--- src/rtl/sreg_io_pkg.sv ---
`default_nettype none
// ============================================================================
// sreg_io_pkg : shared FSM state encoding and default chain/phase sizing for
//               the 74165/74595 shift-register I/O sequencer.
// Revision    : 1.0
// ============================================================================
package sreg_io_pkg;

  localparam int unsigned DEF_CHAIN_BITS   = 24;
  localparam int unsigned DEF_PHASE_CYCLES = 2;

  typedef enum logic [2:0] {
    S_IDLE     = 3'd0,
    S_LOAD     = 3'd1,
    S_SHIFT_LO = 3'd2,
    S_SHIFT_HI = 3'd3,
    S_LATCH    = 3'd4,
    S_DONE     = 3'd5
  } sreg_state_e;

endpackage
`default_nettype wire

--- src/rtl/sreg_phase_timer.sv ---
`default_nettype none
// ============================================================================
// sreg_phase_timer : strobes phase_end_o on the last clock of every
//                    PHASE_CYCLES-long phase while run_i is high.
// Revision         : 1.0
// ============================================================================
module sreg_phase_timer #(
  parameter int unsigned PHASE_CYCLES = 2
) (
  input  logic clk,
  input  logic rst_n,
  input  logic run_i,
  output logic phase_end_o
);

  localparam int unsigned CW = $clog2(PHASE_CYCLES + 1);
  localparam logic [CW-1:0] LAST_CNT = CW'(PHASE_CYCLES - 1);

  logic [CW-1:0] cnt_q, cnt_d;

  assign phase_end_o = run_i && (cnt_q == LAST_CNT);

  // Every phase transition coincides with the strobe, so clearing on it keeps
  // the count aligned to phase boundaries without a separate restart input.
  always_comb begin
    cnt_d = cnt_q;
    if (!run_i || phase_end_o) cnt_d = '0;
    else                       cnt_d = cnt_q + 1'b1;
  end

  always_ff @(posedge clk or negedge rst_n) begin
    if (!rst_n) cnt_q <= '0;
    else        cnt_q <= cnt_d;
  end

endmodule
`default_nettype wire

--- src/rtl/sreg_io_sequencer.sv ---
`default_nettype none
// ============================================================================
// sreg_io_sequencer : full-duplex 74165 (in) / 74595 (out) chain sequencer.
//                     Optional periodic transfers under SREG_AUTO_REFRESH_EN.
// Revision          : 1.0
// ============================================================================
module sreg_io_sequencer
  import sreg_io_pkg::*;
#(
  parameter int unsigned CHAIN_BITS   = DEF_CHAIN_BITS,
  parameter int unsigned PHASE_CYCLES = DEF_PHASE_CYCLES
`ifdef SREG_AUTO_REFRESH_EN
  , parameter int unsigned REFRESH_CYCLES = 1000
`endif
) (
  input  logic                  clk,
  input  logic                  rst_n,
  input  logic                  start,
  input  logic [CHAIN_BITS-1:0] out_data,
`ifdef SREG_AUTO_REFRESH_EN
  input  logic                  refresh_en,
`endif
  input  logic                  sdi,
  output logic                  busy,
  output logic                  done,
  output logic [CHAIN_BITS-1:0] in_data,
  output logic                  sclk,
  output logic                  load_n,
  output logic                  latch,
  output logic                  sdo
);

  localparam int unsigned BW = $clog2(CHAIN_BITS + 1);
  localparam logic [BW-1:0] LAST_BIT = BW'(CHAIN_BITS - 1);

  sreg_state_e           state_q, state_d;
  logic [CHAIN_BITS-1:0] tx_q, tx_d, rx_q, rx_d, in_data_q;
  logic [BW-1:0]         bit_cnt_q, bit_cnt_d;
  logic                  sclk_q, load_n_q, latch_q, sdo_q, busy_q, done_q;
  logic                  phase_run, phase_end, req, accept;

`ifdef SREG_AUTO_REFRESH_EN
  localparam int unsigned RW = $clog2(REFRESH_CYCLES + 1);
  localparam logic [RW-1:0] REF_LAST = RW'(REFRESH_CYCLES - 1);

  logic [RW-1:0] ref_cnt_q, ref_cnt_d;

  // Saturates at the terminal count so a tick landing mid-transfer fires
  // as soon as the sequencer is idle again.
  always_comb begin
    ref_cnt_d = ref_cnt_q;
    if (!refresh_en || accept)   ref_cnt_d = '0;
    else if (ref_cnt_q != REF_LAST) ref_cnt_d = ref_cnt_q + 1'b1;
  end

  always_ff @(posedge clk or negedge rst_n) begin
    if (!rst_n) ref_cnt_q <= '0;
    else        ref_cnt_q <= ref_cnt_d;
  end

  assign req = start || (refresh_en && (ref_cnt_q == REF_LAST));
`else
  assign req = start;
`endif

  // busy_q lags the state by one clock, so gating on it also rejects a
  // request arriving during the visible done pulse.
  assign accept    = (state_q == S_IDLE) && !busy_q && req;
  assign phase_run = state_q inside {S_LOAD, S_SHIFT_LO, S_SHIFT_HI, S_LATCH};

  sreg_phase_timer #(
    .PHASE_CYCLES (PHASE_CYCLES)
  ) u_phase_timer (
    .clk         (clk),
    .rst_n       (rst_n),
    .run_i       (phase_run),
    .phase_end_o (phase_end)
  );

  always_comb begin
    state_d   = state_q;
    tx_d      = tx_q;
    rx_d      = rx_q;
    bit_cnt_d = bit_cnt_q;
    unique case (state_q)
      S_IDLE: begin
        if (accept) begin
          state_d   = S_LOAD;
          tx_d      = out_data;
          rx_d      = '0;
          bit_cnt_d = '0;
        end
      end
      S_LOAD:     if (phase_end) state_d = S_SHIFT_LO;
      S_SHIFT_LO: begin
        if (phase_end) begin
          rx_d    = (rx_q << 1) | CHAIN_BITS'(sdi);
          state_d = S_SHIFT_HI;
        end
      end
      S_SHIFT_HI: begin
        if (phase_end) begin
          tx_d      = tx_q << 1;
          bit_cnt_d = bit_cnt_q + 1'b1;
          state_d   = (bit_cnt_q == LAST_BIT) ? S_LATCH : S_SHIFT_LO;
        end
      end
      S_LATCH:    if (phase_end) state_d = S_DONE;
      S_DONE:     state_d = S_IDLE;
      default:    state_d = S_IDLE;
    endcase
  end

  // Pin outputs are decoded from the current state one clock later, which
  // keeps them free of decode glitches and mutually exclusive.
  always_ff @(posedge clk or negedge rst_n) begin
    if (!rst_n) begin
      state_q   <= S_IDLE;
      tx_q      <= '0;
      rx_q      <= '0;
      bit_cnt_q <= '0;
      in_data_q <= '0;
      sclk_q    <= 1'b0;
      load_n_q  <= 1'b1;
      latch_q   <= 1'b0;
      sdo_q     <= 1'b0;
      busy_q    <= 1'b0;
      done_q    <= 1'b0;
    end else begin
      state_q   <= state_d;
      tx_q      <= tx_d;
      rx_q      <= rx_d;
      bit_cnt_q <= bit_cnt_d;
      sclk_q    <= (state_q == S_SHIFT_HI);
      load_n_q  <= (state_q != S_LOAD);
      latch_q   <= (state_q == S_LATCH);
      sdo_q     <= tx_q[CHAIN_BITS-1];
      busy_q    <= (state_q != S_IDLE);
      done_q    <= (state_q == S_DONE);
      if (state_q == S_DONE) in_data_q <= rx_q;
    end
  end

  assign busy    = busy_q;
  assign done    = done_q;
  assign in_data = in_data_q;
  assign sclk    = sclk_q;
  assign load_n  = load_n_q;
  assign latch   = latch_q;
  assign sdo     = sdo_q;

endmodule
`default_nettype wire

--- config.mk ---
export PLATFORM = ihp-sg13g2
export DESIGN_NAME = sreg_io_sequencer
export DESIGN_NICKNAME = d
export VERILOG_FILES = /design/src/rtl/sreg_io_pkg.sv /design/src/rtl/sreg_phase_timer.sv /design/src/rtl/sreg_io_sequencer.sv
export SDC_FILE = /design/constraint.sdc
export NUM_CORES = 1
export LEC_CHECK = 0
export BUFFER_PORTS_ARGS = -buffer_cell sg13g2_buf_2
export CORE_ASPECT_RATIO = 1.25
export CORE_MARGIN = 22
export CORE_UTILIZATION = 45
export DETAILED_ROUTE_END_ITERATION = 10
export PLACE_DENSITY = 0.76
export SLEW_MARGIN = 25
export SYNTH_ARGS = -nofsm -noshare
export SYNTH_HDL_FRONTEND = slang
export SYNTH_SLANG_ARGS = --single-unit
--- constraint.sdc ---
create_clock -name clk -period 1.2 [get_ports clk]
set_input_delay 0.12 -clock clk [delete_from_list [all_inputs] [get_ports clk]]
set_output_delay 0.12 -clock clk [all_outputs]
set_load 0.03 [all_outputs]
; After elaboration in Yosys (flattened, before gate mapping)
; Cells that the tools add are included.
[op_classes]
bitwise_logic = 1
n_eq_ne = 13
addsub = 2
n_reduce_logical = 14
muxes = 17
[op_table]
columns = operator, n
row1 = two-way mux 24 bit, 4
row2 = one-hot mux 24 bit (2 select lines), 2
row3 = bitwise OR 24 x 1 -> 24 bit, 1
row4 = two-way mux 3 bit, 6
row5 = one-hot mux 3 bit (5 select lines), 1
row6 = two-way mux 5 bit, 2
row7 = one-hot mux 5 bit (2 select lines), 1
row8 = != test 2 x 1 -> 1 bit (second input constant), 4
row9 = equality test 3 x 2 -> 1 bit (second input constant), 2
row10 = equality test 3 bit (second input constant), 2
row11 = AND reduction 3 bit, 2
row12 = adder 5 x 1 -> 5 bit (second input constant), 1
row13 = equality test 5 bit (second input constant), 1
row14 = AND reduction 5 bit, 1
row15 = nonzero test 2 bit, 2
row16 = nonzero test 4 bit, 1
row17 = equality test 3 x 1 -> 1 bit (second input constant), 1
row18 = logical AND 1 bit, 3
row19 = logical NOT 3 bit, 1
row20 = != test 3 x 1 -> 1 bit (second input constant), 1
row21 = nonzero test 3 bit, 1
row22 = adder 2 x 1 -> 2 bit (second input constant), 1
row23 = equality test 2 x 1 -> 1 bit (second input constant), 1
row24 = logical NOT 1 bit, 2
row25 = other kinds (3), 3
[word_totals]
word_cells = 59
out_inout_bits = 30
reg_bits = 88
input_bits = 28

; Depth between registers and ports, before layout
; Gate-level depths: netlist of run 1.
[logic_depth]
ltp_word = 5
ltp_mapped = 7
ltp_nobuf = 4

; Modules after synthesis
; Synthesis of run 1 repeated with hierarchy kept, for this count alone.
[hier_totals]
cells_unflattened = 286
hier_area_um2 = 7112.4
[modules_own_cells]
columns = module, cells_per_inst, seq_area_each_um2, area_per_inst_um2, n_inst
row1 = sreg_io_sequencer, 280, 4213.0, 6978.1, 1
row2 = sreg_phase_timer, 6, 98.0, 134.3, 1

; Worst setup path after synthesis of run 1
; OpenSTA, ideal clock, no wires.
[synth_path]
path_type = flip-flop to flip-flop
start = register state_q[1]
end = register tx_q[17]
n_path_buf = 3
path_slack_ns = 0.213
setup_time_ns = 0.122
path_stages_with_launch = 8
period_less_slack_ns = 0.987
required_ns = 1.078
arrival_ns = 0.866
path_cell_list = dfrbpq_1 -> buf_8 -> nor2_2 -> nand3b_1 -> a21oi_2 -> buf_8 -> buf_8 -> mux2_1
[synth_via]
elab_chain_len = 5
elab_cells_between_ends = 14
cone_classes = eq/ne: 6 / mux: 1 / reduce/logical: 7
[synth_lines]
columns = item, line
row1 = from (decl), sreg_io_sequencer.sv:36  ; sreg_state_e state_q, state_d;
row2 = from (signal assigned), sreg_io_sequencer.sv:130  ; state_q <= state_d;
row3 = equality test 3 x 1 -> 1 bit (tied with other cells), sreg_io_sequencer.sv:69  ; assign phase_run = state_q inside {S_LOAD, S_SHIFT_LO, S_SHIFT_HI, S_LATCH};
row4 = nonzero test 4 bit / logical AND 1 bit (equally long branches), "sreg_io_sequencer.sv:69, sreg_io_sequencer.sv:68"
row5 = logical AND 1 bit (on tied branches), "sreg_phase_timer.sv:21, sreg_io_sequencer.sv:68"
row6 = != test 2 x 1 -> 1 bit (no line) / != test 2 bit (equally long branches), -
row7 = AND reduction 3 bit (no line), -
row8 = to (signal assigned), sreg_io_sequencer.sv:131  ; tx_q <= tx_d;
row9 = to (decl), sreg_io_sequencer.sv:37  ; logic [CHAIN_BITS-1:0] tx_q, tx_d, rx_q, rx_d, in_data_q;
; Several ways; a longest one is shown, not always the timed one.
; A chain may end at the register's enable or synchronous reset.

; Worst setup path in the final report of run 1
[layout_path]
start = register u_phase_timer.cnt_q[0]
end = register tx_q[6]
[layout_via]
elab_chain_len = 4
[layout_lines]
columns = item, line
row1 = from (decl), sreg_phase_timer.sv:19  ; logic [CW-1:0] cnt_q, cnt_d;
row2 = from (signal assigned), sreg_phase_timer.sv:33  ; else cnt_q <= cnt_d;
row3 = equality test 2 x 1 -> 1 bit, sreg_phase_timer.sv:21  ; assign phase_end_o = run_i && (cnt_q == LAST_CNT);
row4 = logical AND 1 bit, sreg_phase_timer.sv:21
row5 = != test 2 x 1 -> 1 bit (no line), -
row6 = AND reduction 3 bit (no line), -
; No other way between the ends.

==> results.cfg, run 1 <==
[yosys]
synth_ff_type = dfrbpq_1
yosysTopAreaCellShare_pct = 61.9
synthCells = 338
synth_area_mm2 = 0.00697
synth_area_leader_cell = dfrbpq_1
synth_compound_area_share_pct = 8.77
synth_cell_type_count = 27
synth_nets = 366
synth_xor_area_share_pct = 0
ys_top_cells_by_area = dfrbpq_1 62%, mux2_1 12%, o21ai_1 7.2%, nand3_1 3.5%, inv_1 2.9%
yosysMostFrequentCell = dfrbpq_1
synth_comb_area_leader = multiplexers
yosys_warnings = 1
synth.cells.most_frequent = 88 x dfrbpq_1, 55 x o21ai_1, 47 x mux2_1
ys_seq_elements = 88
syn_area_per_cell_um2 = 20.6
synth_simple_gate_area_share_pct = 9.97
synthMuxAreaShare_pct = 12.2
synth.yosys.seq_area_share_pct = 61.9

[outcome]
outcome = finished, violations left
violations = fanout limit

[sta]
finalMaxSlewViolations = 0
maxSlewHeadroom_pct = 90.4
worst_slew_pin_slew_ns = 0.241
setup_viol = 0
finalCriticalPeriod_ns = 1.09
drv_fanout = 1
hold_violations = 0
clock_skew_ns = 0.00478
post-route-period-util_pct = 91.0
grt_setup_unrepaired = no
finalSetupTns_ns = 0
fmax_mhz = 916

[worst_setup_path]
startpoint_type = register
crit_required_ns = 1.42
worst_setup_path_end_kind = register
cp.arrival_ns = 1.31
path_max_fanout = 7
path_class = register to register

[power_and_ir_drop]
finalPower_mw = 5.78
powerDensity_mw_per_mm2 = 703
leakagePower_nw = 486
peakVddDrop_v = 0.00593

[layout]
area_growth_pct = 17.9
fin_util_pct = 54.4
insertedDiodeCount = 0
drive_above_1_share_pct = 21.9
num-nets-final = 479

[clock_tree]
cts_root_buffer = buf_4
clk_pin_slew_ns = 0.03
cts.sinks = 88
cts_tree = built
h-tree-depth = 4
clk_latency_ns = 0.34
numCtsBuffers = 17
ctsLongestPathBuffers = 2

[global_route]
antenna_found_initial = 0
grt_max_degree = 17
grt_pass1_vias = 2697
grt_pass1_wl_um = 16400
grt_overflow = 0
grt_usage_pct = 5.11

[floorplanning]
io_pins = 58
dieHeight_um = 183
die_x_um = 155
floorplan.initialDensity_pct = 46.2
row_count = 36
die-area_mm2 = 0.0284
core_mm2 = 0.0151
num_tap_cells = 0

[job]
maxCapViolations = 0

[drt]
route.detailed.drc = 0
vias = 2622
postRouteAntennaNets = 0
wl_per_cell_um = 22.9
vias_per_cell = 5.74
firstDrtPassIters = 4
drtIter0Drc = 132
drt-total-wl_um = 10500

[min_path]
hold_path_class = input pin to register

[placement]
gp_congestion = 0.509
dp_hpwl_um = 8020
placement.io_buffers = 57
==> critical path, stage by stage, from the launching register on <==
cell and delay [ns]:
dfrbpq_1 0.20, nor2b_1 0.14, nand3_1 0.16, a21oi_2 0.12
buf_8 0.10, buf_1 0.10, mux2_1 0.16
==> registers in the layout, summed over array words and instances (netlist names) <==
| register | flops |
|---|---|
| in_data | 24 |
| rx_q | 24 |
| tx_q | 24 |
| bit_cnt_q | 5 |
| state_q | 3 |
| u_phase_timer.cnt_q | 2 |
| busy | 1 |
| done | 1 |
| latch | 1 |
| load_n | 1 |
| sclk | 1 |
| sdo | 1 |
==> timing repair <==
item | CTS | global route
resized for setup | 0 | 3
hold buffers | 1 | 0
setup endpoints to repair | 0 | 36
setup buffers | 0 | 6
hold endpoints to repair | 1 | 0
==> metal layers <==
layer | vias to the layer above | share of wire (%) | global-route usage, % | routed length (um)
Metal2 | 1144 | 52 | 12.4 | 5450
Metal5 | - | 0.19 | 0 | 20
Metal4 | 4 | 0.80 | 0 | 84
Metal3 | 32 | 47 | 8.47 | 4900
Metal1 | 1442 | - | - | -
==> placed cells by master (no fill, tap or decap), types with 5 or more instances in the layout <==
| cell | instances |
|---|---|
| inv_1 | 45 |
| o21ai_1 | 55 |
| mux2_1 | 47 |
| buf_2 | 65 |
| dfrbpq_1 | 86 |
| nand2_1 | 27 |
| buf_1 | 40 |
| a21oi_1 | 5 |
| nand3_1 | 27 |
| buf_8 | 23 |
==> kinds of logic after synthesis <==
family | after synthesis
muxes | 47
buffers and inverters | 59
DFF | 88
AOI/OAI and AO/OA | 65
and+or+nand+nor | 79
==> per-stage QoR <==
stage	hold WS (ns)	cells	setup slack [ns]	area [um2]
finish	0.0221	457	0.108	8220
CTS	0.0180	451	0.0175	8150
detailed placement	0.206	425	0.0460	7700
global route	0.0210	457	0.00730	8220
global placement	0.206	425	0.0680	7700
floorplan	0.193	338	0.213	6970
==> final cells by class <==
class	instances	area, um2
clock inverters	8	43.5
flip-flops and latches	88	4310
clock buffers	17	392
repair buffers	116	1100
multi-input cells	191	2160
fillers	793	6870
inverters	37	201
==> worst paths after layout <==
kind                       slack, ns                   start          to  cells past startpoint
max                             0.11  u_phase_timer.cnt_q[0]     tx_q[6]                      6
min                             0.02                   start  state_q[0]                      3
max reg2reg                     0.11  u_phase_timer.cnt_q[0]     tx_q[6]                      6
min reg2reg                     0.21                tx_q[23]         sdo                      0
max in group asynchronous       0.75                   rst_n    tx_q[11]                      3
min in group asynchronous       0.12                   rst_n     rx_q[2]                      2
==> power by group <==
part	internal [mW]	total, mW	switching [mW]
Clock	1.02	1.74	0.712
Combinational	0.0392	0.0955	0.0563
Sequential	3.94	3.94	0.00627
No activity file was read; power rests on OpenSTA's default activity.
==> run 2: changes to the inputs <==
Settings changed: CTS_BUF_LIST set to sg13g2_buf_16.
==> results.cfg, run 2 (synthesis results as in run 1) <==
[sta]
finalSetupTns_ns = 0
clock_skew_ns = 0.00384
drv_fanout = 1
setup_viol = 0
post-route-period-util_pct = 90.8
worst_slew_pin_slew_ns = 0.240
whs_ns = 0.0923
grt_setup_unrepaired = no
fmax_mhz = 918
maxSlewHeadroom_pct = 90.4
finalMaxSlewViolations = 0
finalCriticalPeriod_ns = 1.09
hold_violations = 0

[worst_setup_path]
worst_setup_path_end_kind = register
crit_required_ns = 1.28
path_class = register to register
path_max_fanout = 8
cp.arrival_ns = 1.17
startpoint_type = register

[power_and_ir_drop]
p_int_mw = 6.05
power.share.switching_pct = 13.3
leakagePower_nw = 476
sequentialPowerShare_pct = 56.7
clkPwrFrac_pct = 42.0
p_sw_mw = 0.932
p_comb_share_pct = 1.3
peakVddDrop_v = 0.00674
powerDensity_mw_per_mm2 = 814

[clock_tree]
cts_tree = built
numCtsBuffers = 17
clk_latency_ns = 0.21
clk_pin_slew_ns = 0.02
cts.sinks = 88
cts_root_buffer = buf_16
ctsLongestPathBuffers = 2
h-tree-depth = 4

[layout]
drive_above_1_share_pct = 21.7
final_common_cell = dfrbpq_1
fin_util_pct = 56.8
final_cell_mix = 86 x dfrbpq_1, 64 x buf_2, 55 x o21ai_1, 47 x mux2_1, 45 x inv_1
n_fill_cell = 758
seq_area_mm2 = 0.00431
num-nets-final = 478
insertedDiodeCount = 0
area_growth_pct = 23.1
multi_input_area_mm2 = 0.00216

[floorplanning]
row_count = 36
io_pins = 58
num_tap_cells = 0
dieHeight_um = 183
die-area_mm2 = 0.0284
core_mm2 = 0.0151
die_x_um = 155
floorplan.initialDensity_pct = 46.2

[drt]
drt-total-wl_um = 10400
route.detailed.drc = 0
vias_per_cell = 5.75
vias = 2622
drtIter0Drc = 113
firstDrtPassIters = 4
postRouteAntennaNets = 0
wl_per_cell_um = 22.9

[global_route]
grt_overflow = 0
grt_usage_pct = 5.15
antenna_found_initial = 0
grt_pass1_wl_um = 16600
grt_max_degree = 17
grt_pass1_vias = 2695

[outcome]
violations = fanout limit
outcome = finished, violations left

[placement]
placement.io_buffers = 57
dp_hpwl_um = 8020
gp_congestion = 0.509

[min_path]
hold_path_class = input pin to register

[job]
maxCapViolations = 0
-- run 2: cell count changes in the layout (fill, tap and decap cells not counted), sizes merged --
cell,delta
dlygate4sd3,-1
-- run 2: what timing repair did --
action | 4_1_cts | 5_1_grt
setup endpoints to repair | 0 | 28
setup buffers | 0 | 6
resized for setup | 0 | 2
hold buffers | 0 | 0
-- run 2: layout make-up --
cell class                      count  share of cell area [%]
Sequential cell                    88                    50.3
Inverter                           37                    2.35
Clock inverter                      8                   0.508
Multi-Input combinational cell    191                    25.2
Clock buffer                       17                    8.99
Timing Repair Buffer              115                    12.7
-- run 2: worst paths after layout --
kind | from | to | slack, ns | depth (start not counted)
min in group asynchronous | rst_n | rx_q[2] | 0.25 | 2
min reg2reg | tx_q[23] | sdo | 0.21 | 0
max | state_q[1] | rx_q[21] | 0.11 | 6
max reg2reg | state_q[1] | rx_q[21] | 0.11 | 6
min | sdi | rx_q[0] | 0.09 | 3
max in group asynchronous | rst_n | tx_q[11] | 0.63 | 3
-- run 2: critical path, stage by stage, from the launching register on --
cell,delay (ns)
dfrbpq_2,0.21
buf_1,0.10
a221oi_1,0.18
buf_4,0.17
buf_2,0.13
nand3_1,0.11
o21ai_1,0.06
-- run 2: per-layer routing --
| metal | share of wire (%) | global-route usage [%] | wire, um | up-vias |
|---|---|---|---|---|
| Metal5 | 0 | 0 | 0 | - |
| Metal4 | 0.59 | 0 | 62 | 0 |
| Metal3 | 47 | 8.59 | 4930 | 22 |
| Metal2 | 52 | 12.4 | 5440 | 1156 |
| Metal1 | - | - | - | 1444 |
-- run 2: metrics by stage --
step,worst slack (ns),power [mW],std cells,instance area [um2]
finish,0.111,6.98,456,8580
global route,0.0151,7.14,456,8580
CTS,0.0489,7.03,450,8510
detailed placement,0.0460,4.08,425,7700
global placement,0.0680,4.07,425,7700
floorplan,0.213,4.00,338,6970
-- run 2: power groups by stage --
stage          Combinational [mW]  Clock (mW)  Sequential (mW)
2_1_floorplan              0.0126           0             3.98
3_3_place_gp               0.0917           0             3.98
3_5_place_dp               0.0938           0             3.98
4_1_cts                    0.0948        2.98             3.95
5_1_grt                     0.105        3.08             3.95
6_report                   0.0932        2.93             3.96
